[config.mk]
export PLATFORM = asap7
export DESIGN_NAME = fifo_uart_tx
export DESIGN_NICKNAME = d
export VERILOG_FILES = /design/src/rtl/fifo_tx_pkg.sv /design/src/rtl/fifo_uart_tx_baud_counter.sv /design/src/rtl/fifo_uart_tx.sv
export SDC_FILE = /design/constraint.sdc
export NUM_CORES = 1
export LEC_CHECK = 0
export BUFFER_PORTS_ARGS = -buffer_cell BUFx2_ASAP7_75t_R
export CAP_MARGIN = 0
export CORE_ASPECT_RATIO = 1.4
export CORE_UTILIZATION = 40
export CORNER = BC
export DETAILED_ROUTE_END_ITERATION = 8
export HOLD_SLACK_MARGIN = 3.0
export PLACE_DENSITY = 0.66
export RECOVER_POWER = 25
export SLEW_MARGIN = 10
export SYNTH_ARGS = -nofsm -noshare
export SYNTH_HDL_FRONTEND = slang
export SYNTH_SLANG_ARGS = --single-unit
[constraint.sdc]
# times in ps, capacitances in fF
create_clock -name clk -period 220 [get_ports clk]
set_input_delay 11 -clock clk [delete_from_list [all_inputs] [get_ports clk]]
set_output_delay 11 -clock clk [all_outputs]
set_load 5 [all_outputs]
[src/rtl/fifo_tx_pkg.sv]
// fifo_tx_pkg: shared state encoding and constants for the FIFO-fed UART transmitter
package fifo_tx_pkg;
  typedef enum logic [2:0] {IDLE, FETCH, LOAD, START, DATA, STOP} tx_state_t;
  localparam int DATA_W = 8;
  localparam logic TX_IDLE_LVL = 1'b1;
endpackage

[src/rtl/fifo_uart_tx_baud_counter.sv]
// tx_baud_counter: bit-period timer that ticks on the last clock of every serial bit
module tx_baud_counter #(
  parameter int CLKS_PER_BIT = 16
) (
  input  logic clk,
  input  logic rst,
  input  logic clear,
  output logic bit_tick
);
  localparam int CW = (CLKS_PER_BIT > 1) ? $clog2(CLKS_PER_BIT) : 1;
  localparam logic [CW-1:0] LAST = CW'(CLKS_PER_BIT - 1);
  logic [CW-1:0] r_count;
  // count one bit period, wrapping on each boundary and parking at zero while cleared
  always_ff @(posedge clk or negedge rst) begin
    if (!rst) r_count <= '0;
    else r_count <= (clear || bit_tick) ? '0 : r_count + 1'b1;
  end
  assign bit_tick = r_count == LAST;
endmodule

[src/rtl/fifo_uart_tx.sv]
// fifo_uart_tx: pops bytes from a synchronous FIFO and serialises them as UART frames
module fifo_uart_tx
  import fifo_tx_pkg::*;
#(
  parameter int CLKS_PER_BIT = 16,
  parameter int STOP_BITS = 1
) (
  input  logic              clk,
  input  logic              rst,
  input  logic              enable,
  input  logic              fifo_empty,
  input  logic              fifo_wr_active,
  input  logic [DATA_W-1:0] fifo_data,
  output logic              fifo_read,
  output logic              tx,
  output logic              busy,
  output logic              frame_done
);
  localparam int SW = $clog2(2 * CLKS_PER_BIT);
  localparam logic [SW-1:0] STOP_LAST = SW'(STOP_BITS * CLKS_PER_BIT - 1);
  localparam logic [SW-1:0] STOP_PRE = SW'(STOP_BITS * CLKS_PER_BIT - 2);
  tx_state_t r_state;
  logic [DATA_W-1:0] r_shift;
  logic [2:0] r_bit_idx;
  logic [SW-1:0] r_stop_cnt;
  logic r_tx;
  logic r_frame_done;
  logic w_tick;
  logic w_clear;
  logic w_read_ok;
  logic w_next_frame;
  assign w_clear = r_state inside {IDLE, FETCH, LOAD};
  assign w_read_ok = !fifo_empty && !fifo_wr_active;
  assign w_next_frame = enable && !fifo_empty;
  assign fifo_read = r_state == FETCH;
  assign busy = r_state != IDLE;
  assign tx = r_tx;
  assign frame_done = r_frame_done;
  tx_baud_counter #(.CLKS_PER_BIT(CLKS_PER_BIT)) u_baud (
    .clk(clk),
    .rst(rst),
    .clear(w_clear),
    .bit_tick(w_tick)
  );
  // frame sequencer: pop, load, start bit, eight data bits LSB first, stop period
  always_ff @(posedge clk or negedge rst) begin
    if (!rst) begin
      r_state <= IDLE;
      r_shift <= '0;
      r_bit_idx <= '0;
      r_stop_cnt <= '0;
      r_tx <= TX_IDLE_LVL;
      r_frame_done <= 1'b0;
    end else begin
      r_frame_done <= 1'b0;
      case (r_state)
        IDLE: if (w_next_frame) r_state <= FETCH;
        FETCH: r_state <= w_read_ok ? LOAD : IDLE;
        LOAD: begin
          r_shift <= fifo_data;
          r_tx <= 1'b0;
          r_state <= START;
        end
        START: if (w_tick) begin
          r_tx <= r_shift[0];
          r_bit_idx <= '0;
          r_state <= DATA;
        end
        DATA: if (w_tick) begin
          r_shift <= r_shift >> 1;
          r_bit_idx <= r_bit_idx + 3'd1;
          r_tx <= (r_bit_idx == 3'd7) ? TX_IDLE_LVL : r_shift[1];
          if (r_bit_idx == 3'd7) begin
            r_stop_cnt <= '0;
            r_state <= STOP;
          end
        end
        STOP: begin
          r_stop_cnt <= r_stop_cnt + 1'b1;
          r_frame_done <= r_stop_cnt == STOP_PRE;
          if (w_tick && r_stop_cnt == STOP_LAST) r_state <= w_next_frame ? FETCH : IDLE;
        end
        default: r_state <= IDLE;
      endcase
    end
  end
endmodule
After elaboration in Yosys (flattened, before gate mapping)

Index checks and enable logic that the tools add are counted.

$add $sub $neg: 3
Equal/unequal tests: 14
Multiplexer cells: 22
Reduce and logical (&&, ||, !) cells: 18

Operators by type and width:

| kind                | number |
|---|---|
| $mux 3              | 7 |
| $pmux 3 s6          | 1 |
| $pmux 8 s2          | 1 |
| $eq 5x4->1 const B  | 2 |
| $mux 5              | 2 |
| $pmux 5 s2          | 1 |
| $eq 3x3->1 const B  | 3 |
| $reduce_and 3->1    | 3 |
| $reduce_bool 3->1   | 3 |
| $mux 8              | 1 |
| $eq 3x2->1 const B  | 2 |
| $ne 2x2->1 const B  | 3 |
| $pmux 3 s2          | 1 |
| $reduce_bool 2->1   | 3 |
| $add 5x1->5 const B | 1 |
| $mux 1              | 5 |
| $reduce_and 5->1    | 1 |
| $add 4x1->4 const B | 1 |
| $eq 4x4->1 const B  | 1 |
| $mux 4              | 1 |
| $ne 2x1->1 const B  | 2 |
| $add 3x1->3 const B | 1 |
| $eq 3x1->1 const B  | 1 |
| $logic_and 1x1->1   | 3 |
| 6 further kinds     | 7 |

Register bits after elaboration: 25
Bits of input ports: 13
Output and inout port bits: 4
Logic and storage cells: 64

Depth between registers and ports, before layout

Gate-level depths: netlist of run 1.

Depth after elaboration: 5
Mapped depth: 8

By module

A second synthesis of run 1 with hierarchy kept.

Cells, all modules: 161
Area total of the unflattened synthesis: 21.651 um^2

By module, submodules not included:

| module          | times used | cells an instance | area each (um^2) |
|---|---|---|---|
| fifo_uart_tx    | 1          | 143               | 18.590 |
| tx_baud_counter | 1          | 18                | 3.062 |

Worst setup path before layout of run 1

No wires, ideal clock.

Path type: register -> register
Start point: reg u_baud.r_count[0]
End point: reg r_shift[4]
Library setup time: 14.7 ps
Arrival time: 185.7 ps
Required time: 205.3 ps
Setup slack: 19.7 ps
Stages on the path, launching flop included: 7
Buffers on the path: 1
Cells stage by stage: DFFASRHQNx1 OR4x1 OR3x1 AO21x2 BUFx3 NAND2x1 OA21x2

Longest elaborated chain between the ends: 3

RTL lines:

| what                       | line                            | text |
|---|---|---|
| start: declaration         | fifo_uart_tx_baud_counter.sv:12 | `logic [CW-1:0] r_count;` |
| start signal: assignment   | fifo_uart_tx_baud_counter.sv:16 | `else r_count <= (clear \|\| bit_tick) ? '0 : r_count + 1'b1;` |
| $eq 4x4->1                 | fifo_uart_tx_baud_counter.sv:18 | `assign bit_tick = r_count == LAST;` |
| $ne 2x1->1 (no line)       | n/a                             |  |
| $reduce_and 2->1 (no line) | n/a                             |  |
| end signal: assignment     | fifo_uart_tx.sv:60              | `r_shift <= fifo_data;` |
| end signal: assignment     | fifo_uart_tx.sv:70              | `r_shift <= r_shift >> 1;` |
| end: declaration           | fifo_uart_tx.sv:23              | `logic [DATA_W-1:0] r_shift;` |

No other way between the ends.
A chain may end at the register's enable or synchronous reset.

Final worst setup path of run 1

Start point: reg r_state[2]
End point: reg r_state[1]

Longest elaborated chain between the ends: 3
Elaborated cells between the ends (all ways): 13

RTL lines:

| what                                                      | line               | text |
|---|---|---|
| start: declaration                                        | fifo_uart_tx.sv:22 | `tx_state_t r_state;` |
| start signal: assignment                                  | fifo_uart_tx.sv:58 | `FETCH: r_state <= w_read_ok ? LOAD : IDLE;` |
| start signal: assignment                                  | fifo_uart_tx.sv:81 | `if (w_tick && r_stop_cnt == STOP_LAST) r_state <= w_next_frame ? FETCH : IDLE;` |
| $eq 3x2->1, or another cell as far along                  | fifo_uart_tx.sv:56 | `case (r_state)` |
| $ne 2x1->1 (no line) / $ne 2x2->1 (equally long branches) | n/a                |  |
| $reduce_and 5->1 (no line)                                | n/a                |  |

Parallel ways exist; a longest one is shown, timed or not.

==> flow_metrics.py, run 1 <==
metrics = {
    "status": {
        "status": "finished, final reports clean",
    },
    "global_route": {
        "grt_pass1_wl_um": 705,
        "grt.total_usage": 0.0621,
        "grt_max_degree": 25,
        "grt_overflow": 0,
        "grt_pass1_vias": 1619,
    },
    "routing": {
        "vias": 1663,
        "firstDrtPassIters": 3,
        "drt-wirelength-per-cell_um": 1.38,
        "wl_m4_um": 28,
        "wl_m2_um": 143,
        "drc": 0,
        "vias_per_cell": 5.75,
        "wl_m3_um": 218,
        "wl_um": 399,
        "drt_iter0_drc": 38,
        "final_antenna_net_count": 0,
    },
    "clock_tree": {
        "cts-root-buf": "BUFx2",
        "numCtsBuffers": 3,
        "cts_sinks": 25,
        "h-tree-depth": 1,
        "cts_resized": 0,
        "clk_latency_ps": 37,
        "cts_buffer_depth": 2,
        "tritoncts": "done",
        "clk_pin_slew_worst_paths_ps": 31,
    },
    "finish": {
        "layout.nets": 239,
        "fillers": 323,
        "final_cell_area_sq_um": 27.5,
        "diodes": 0,
        "drive_gt1_frac": 0.324,
        "syn_to_final_growth_pct": 26.1,
    },
    "pwr": {
        "switching_power_mw": 0.0635,
        "p_int_mw": 0.133,
        "p_total_mw": 0.197,
        "p_per_area_nw_per_um2": 7150,
        "swShare": 0.323,
        "peakVddDrop_v": 0.00205,
        "pwr-share-clk": 0.393,
        "p_seq_frac": 0.511,
        "combPwrFrac": 0.095,
        "leakagePower_nw": 15.0,
    },
    "timing": {
        "fin_crit_ps": 201,
        "maxSlewViolCount": 0,
        "max_freq_mhz": 4980,
        "slew_headroom": 0.759,
        "finalSetupViolations": 0,
        "tightest_slew_ps": 77.1,
        "hold_viol_final": 0,
        "setup-tns-final_ps": 0,
        "finalCritPeriodShare": 0.913,
        "rsz0062_at_grt": "no",
        "clock_skew_ps": 2.91,
    },
    "logic_synthesis": {
        "ys_async_sr_fraction": 1.00,
        "ys.flop_type": "DFFASRHQNx1",
        "ys_seq_area_frac": 0.434,
        "ys_warn_count": 1,
        "synth-seq-cells": 25,
        "avgSynthCellArea_sq_um": 0.134,
        "synth_cell_types": 30,
        "syn_area_sq_um": 21.8,
        "netlist_instances": 163,
    },
    "floorplanning": {
        "dieWidth_um": 8.25,
        "initial_utilization": 0.407,
        "die-area_sq_um": 88.6,
        "ios": 17,
        "core_region_area_sq_um": 53.7,
        "die_h_um": 10.7,
        "rows": 32,
    },
    "placement": {
        "placed_cell_area_sq_um": 26.2,
        "gp_congestion": 0.517,
        "port_buffers": 16,
        "dp_hpwl_um": 292,
    },
    "worst_setup_path": {
        "path_delay_family": "flip-flops",
        "cp.required_ps": 245,
        "rrSetupSlack_ps": 19,
        "start_kind": "flop",
        "endpoint_kind": "flop",
        "cpMaxStageDelayCell": "DFFASRHQNx1",
        "crit_chain": "INVx1, OR3x1, AO221x1, NAND2x1, AO221x1",
        "path_buf_inv": 1,
        "crit_path_max_incr_delay_ps": 58,
        "path_class": "reg -> reg",
        "critPathMaxFanout": 7,
        "arrival_ps": 226,
        "critPathMostFrequentCell": "AO221x1",
    },
    "job": {
        "max-cap-violations": 0,
    },
    "min_path": {
        "hp-class": "in -> async",
    },
}
cell usage after synthesis, types with 2 or more instances:
| cell | instances | area, sq um |
|---|---|---|
| NAND2x1 | 16 | 1.40 |
| NOR2x1 | 13 | 1.14 |
| OA21x2 | 13 | 1.33 |
| AND3x1 | 11 | 0.962 |
| AOI21x1 | 2 | 0.233 |
| OR3x1 | 12 | 1.05 |
| INVx1 | 14 | 0.612 |
| OR4x1 | 2 | 0.204 |
| BUFx3 | 3 | 0.262 |
| OR2x2 | 2 | 0.175 |
| AO22x1 | 2 | 0.262 |
| BUFx2 | 4 | 0.292 |
| OAI21x1 | 4 | 0.467 |
| AO221x1 | 2 | 0.292 |
| AO21x1 | 20 | 1.75 |
| AND2x2 | 5 | 0.437 |
| DFFASRHQNx1 | 25 | 9.48 |
sequential cells by signal (all words and copies together) (netlist names):
name            count
r_stop_cnt          5
r_bit_idx           3
r_state             3
frame_done          1
r_shift             8
u_baud.r_count      4
tx                  1
final cells by class:
cell class	instances	area (sq um)	area share
repair buffers	43	3.31	0.120
tie cells	25	1.09	0.0397
multi-input cells	113	10.8	0.393
inverters	15	0.671	0.0244
clock buffers	4	0.292	0.0106
well taps	64	1.87	0.0678
flip-flops and latches	25	9.48	0.344
metrics by stage:
stage | hold WS [ps] | instances | setup slack [ps] | util
after floorplan | -14.8 | 187 | 19.7 | -
after global placement | 25.1 | 270 | 29.5 | 0.488
after detailed placement | 25.6 | 270 | 26.3 | 0.488
after CTS | 8.14 | 289 | 20.5 | 0.513
after global routing | 9.09 | 289 | 13.1 | 0.513
final | 8.65 | 289 | 19.1 | 0.513
layer usage:
metal / GRT usage / vias to the layer above / part of all wire
M1: - / 654 / -
M2: 0.122 / 924 / 0.36
M3: 0.144 / 75 / 0.55
M4: 0.0137 / 10 / 0.070
M5: 0.0198 / 0 / 0.023
M6: 0 / 0 / 0
M7: 0 / - / 0
cells in the final DEF, fill, tap and decap left out, types with 2 or more instances in the layout:
cell	synthesis	layout
AND2x2	5	5
AND3x1	11	11
AO21x1	20	20
AO221x1	2	2
AO22x1	2	2
AOI21x1	2	2
BUFx2	4	35
BUFx3	3	12
DFFASRHQNx1	25	25
INVx1	14	14
NAND2x1	16	16
NOR2x1	13	13
OA21x2	13	13
OAI21x1	4	4
OR2x2	2	2
OR3x1	12	12
OR4x1	2	2
TIEHIx1	1	25
power groups by stage:
| stage | clock network (mW) | logic, mW | registers, mW |
|---|---|---|---|
| floorplan | 0 | 0.00484 | 0.104 |
| global placement | 0 | 0.0132 | 0.104 |
| detailed placement | 0 | 0.0132 | 0.104 |
| CTS | 0.0785 | 0.0187 | 0.101 |
| global route | 0.0829 | 0.0202 | 0.101 |
| finish | 0.0775 | 0.0188 | 0.101 |
tightest hold or removal path, stage by stage:
cell   delay (ps)
BUFx2          10
BUFx2          11
BUFx2          11
BUFx2          12
BUFx2          14
timing repair:
item                                   4_1_cts  5_1_grt
hold buffers                                15        0
endpoints found under the hold margin       34        0
setup buffers                                0        0
path summary, 6_finish.rpt:
| kind | startpoint | to | depth (start not counted) |
|---|---|---|---|
| max | r_state[2]$_DFFE_PN0P_ | r_state[1]$_DFFE_PN0P_ | 5 |
| min | rst | tx$_DFFE_PN1P_ | 5 |
| max reg2reg | r_state[2]$_DFFE_PN0P_ | r_state[1]$_DFFE_PN0P_ | 5 |
| min reg2reg | r_shift[0]$_DFFE_PN0P_ | r_shift[0]$_DFFE_PN0P_ | 2 |
| max in group asynchronous | rst | r_stop_cnt[2]$_DFFE_PN0P_ | 5 |
| min in group clk | fifo_data[1] | r_shift[1]$_DFFE_PN0P_ | 4 |
kinds of logic after synthesis:
logic type / after synthesis / share of synthesized area
AND/OR/NAND/NOR: 63 / 0.256
AO/OA/AOI/OAI: 48 / 0.227
flip-flops: 25 / 0.434
buffers and inverters: 24 / 0.0681
XOR/XNOR: 1 / 0.00734
adder cells (fa/ha/maj): 1 / 0.00601
other: 1 / 0.00200
Power figures use the tool's default switching activity.
==> run 2: changes to the inputs <==
--- a/config.mk
+++ b/config.mk
@@ -17,4 +17,6 @@
 export SLEW_MARGIN = 10
 export SYNTH_ARGS = -nofsm -noshare
 export SYNTH_HDL_FRONTEND = slang
+export SYNTH_HIERARCHICAL = 1
+export SYNTH_MINIMUM_KEEP_SIZE = 0
 export SYNTH_SLANG_ARGS = --single-unit
==> flow_metrics.py, run 2 <==
metrics = {
    "status": {
        "status": "finished, final reports clean",
    },
    "timing": {
        "fin_crit_ps": 204,
        "setup_slack_ps": 16.2,
        "hold_viol_final": 0,
        "setup-tns-final_ps": 0,
        "finalCritPeriodShare": 0.926,
        "slew_headroom": 0.758,
        "max_freq_mhz": 4910,
        "finalSetupViolations": 0,
        "clock_skew_ps": 3.15,
        "rsz0062_at_grt": "no",
        "tightest_slew_ps": 77.6,
        "maxSlewViolCount": 0,
    },
    "finish": {
        "largest_reg_flops": 8,
        "final_common_cell": "BUFx2",
        "fillers": 286,
        "top_regs": "r_shift x8, r_stop_cnt x5, u_baud/r_count x4",
        "diodes": 0,
        "final_cell_area_sq_um": 27.3,
        "top_register": "r_shift",
        "final_cell_mix": "BUFx2, DFFASRHQNx1, TIEHIx1",
        "fin_cells": 283,
        "syn_to_final_growth_pct": 26.1,
        "layout.nets": 235,
        "drive_gt1_frac": 0.321,
    },
    "logic_synthesis": {
        "ys_seq_area_frac": 0.438,
        "netlist_instances": 161,
        "synth_top_area_frac": 0.438,
        "synth_cell_types": 30,
        "ys_top_cells_by_area": "DFFASRHQNx1, AO21x1, NAND2x1, NOR2x1, OA21x2",
        "synth-seq-cells": 25,
        "ys_async_sr_fraction": 1.00,
        "avgSynthCellArea_sq_um": 0.134,
        "ys.flop_type": "DFFASRHQNx1",
        "yosysMostFrequentCell": "DFFASRHQNx1",
        "synth_top_area_cell": "DFFASRHQNx1",
        "ys_warn_count": 33,
        "synth_commonest_cells": "DFFASRHQNx1, AO21x1, NAND2x1, NOR2x1, INVx1",
        "syn_area_sq_um": 21.7,
    },
    "placement": {
        "gp_congestion": 0.531,
        "placed_cell_area_sq_um": 25.8,
        "dp_hpwl_um": 302,
        "dpl_worst_slack_ps": 18.9,
        "port_buffers": 16,
        "dp_cells": 262,
    },
    "routing": {
        "drt-wirelength-per-cell_um": 1.42,
        "firstDrtPassIters": 3,
        "wl_um": 403,
        "vias": 1605,
        "vias_per_cell": 5.67,
        "wl_m3_um": 221,
        "drt_iter0_drc": 35,
        "wl_m2_um": 147,
        "drc": 0,
        "wl_m4_um": 28,
        "final_antenna_net_count": 0,
    },
    "clock_tree": {
        "clk_latency_ps": 37,
        "cts_buffer_depth": 2,
        "h-tree-depth": 1,
        "clk_pin_slew_worst_paths_ps": 31,
        "numCtsBuffers": 3,
        "tritoncts": "done",
        "cts_sinks": 25,
        "cts_setup_buffers": 0,
        "cts-root-buf": "BUFx2",
    },
    "worst_setup_path": {
        "critPathMaxFanout": 9,
        "arrival_ps": 193,
        "start_kind": "flop",
        "path_class": "reg -> out",
        "cp.required_ps": 209,
        "endpoint_kind": "output port",
    },
    "pwr": {
        "leakagePower_nw": 14.2,
        "p_total_mw": 0.194,
        "p_per_area_nw_per_um2": 7100,
        "peakVddDrop_v": 0.00201,
    },
    "global_route": {
        "grt_max_degree": 25,
        "grt_pass1_vias": 1610,
        "grt_pass1_wl_um": 697,
        "grt.total_usage": 0.0605,
        "grt_overflow": 0,
    },
    "floorplanning": {
        "ios": 17,
        "core_region_area_sq_um": 51.5,
        "dieWidth_um": 8.22,
        "rows": 31,
        "initial_utilization": 0.420,
        "die_h_um": 10.7,
        "die-area_sq_um": 88.0,
    },
    "job": {
        "max-cap-violations": 0,
    },
    "min_path": {
        "hp-class": "in -> async",
    },
}
-- run 2: power breakdown --
part | internal [mW] | switching, mW
Clock | 0.0245 | 0.0515
Combinational | 0.00862 | 0.0105
Sequential | 0.0986 | 0
Total | 0.132 | 0.0620
-- run 2: final cells by class --
cell class / instances / area [sq um] / share of cell area
clock buffer: 4 / 0.292 / 0.0107
inverter: 15 / 0.685 / 0.0251
multi-input combinational: 110 / 10.7 / 0.394
sequential: 25 / 9.48 / 0.347
tap: 62 / 1.81 / 0.0662
tie: 25 / 1.09 / 0.0401
timing repair buffer: 42 / 3.19 / 0.117
-- run 2: kinds of logic after synthesis --
| kind of cell | synth area share |
|---|---|
| AOI/OAI and AO/OA | 0.199 |
| xor gates and xnor gates | 0.00741 |
| buffers and inverters | 0.0653 |
| DFF | 0.438 |
| other | 0.00404 |
| and+or+nand+nor | 0.286 |
-- run 2: metrics by stage --
step                hold WS [ps]  utilization
finish                      7.60        0.530
global placement            26.1        0.500
floorplan                  -14.8            -
CTS                         8.00        0.530
global route                8.71        0.530
detailed placement          25.4        0.500
-- run 2: per-layer routing --
layer | GRT usage | part of all wire
M2 | 0.124 | 0.36
M7 | 0 | 0
M5 | 0.0144 | 0.012
M6 | 0 | 0
M3 | 0.138 | 0.55
M4 | 0.0156 | 0.069
-- run 2: worst paths after layout --
| check | start | end | slack, ps | cells past startpoint |
|---|---|---|---|---|
| worst max-delay path | r_state[0]$_DFFE_PN0P_ | fifo_read | 16 | 5 |
| worst min-delay path | rst | tx$_DFFE_PN1P_ | 8 | 5 |
| worst max register to register | u_baud/r_count[0]$_DFF_PN0_ | r_stop_cnt[4]$_DFFE_PN0P_ | 17 | 7 |
| worst min register to register | r_shift[0]$_DFFE_PN0P_ | r_shift[0]$_DFFE_PN0P_ | 50 | 2 |
| max in group asynchronous | rst | r_bit_idx[0]$_DFFE_PN0P_ | 173 | 5 |
| min in group clk | fifo_data[4] | r_shift[4]$_DFFE_PN0P_ | 11 | 4 |
-- run 2: what timing repair did --
| item | CTS | global route |
|---|---|---|
| endpoints found under the hold margin | 34 | 0 |
| resized for setup | 0 | 0 |
| hold buffers | 17 | 0 |
-- run 2: critical path, cell delays in order, from the launching register on --
cell and delay [ps]:
DFFASRHQNx1 59, BUFx3 27, INVx1 11, BUFx3 19, AND3x1 19, BUFx2 19
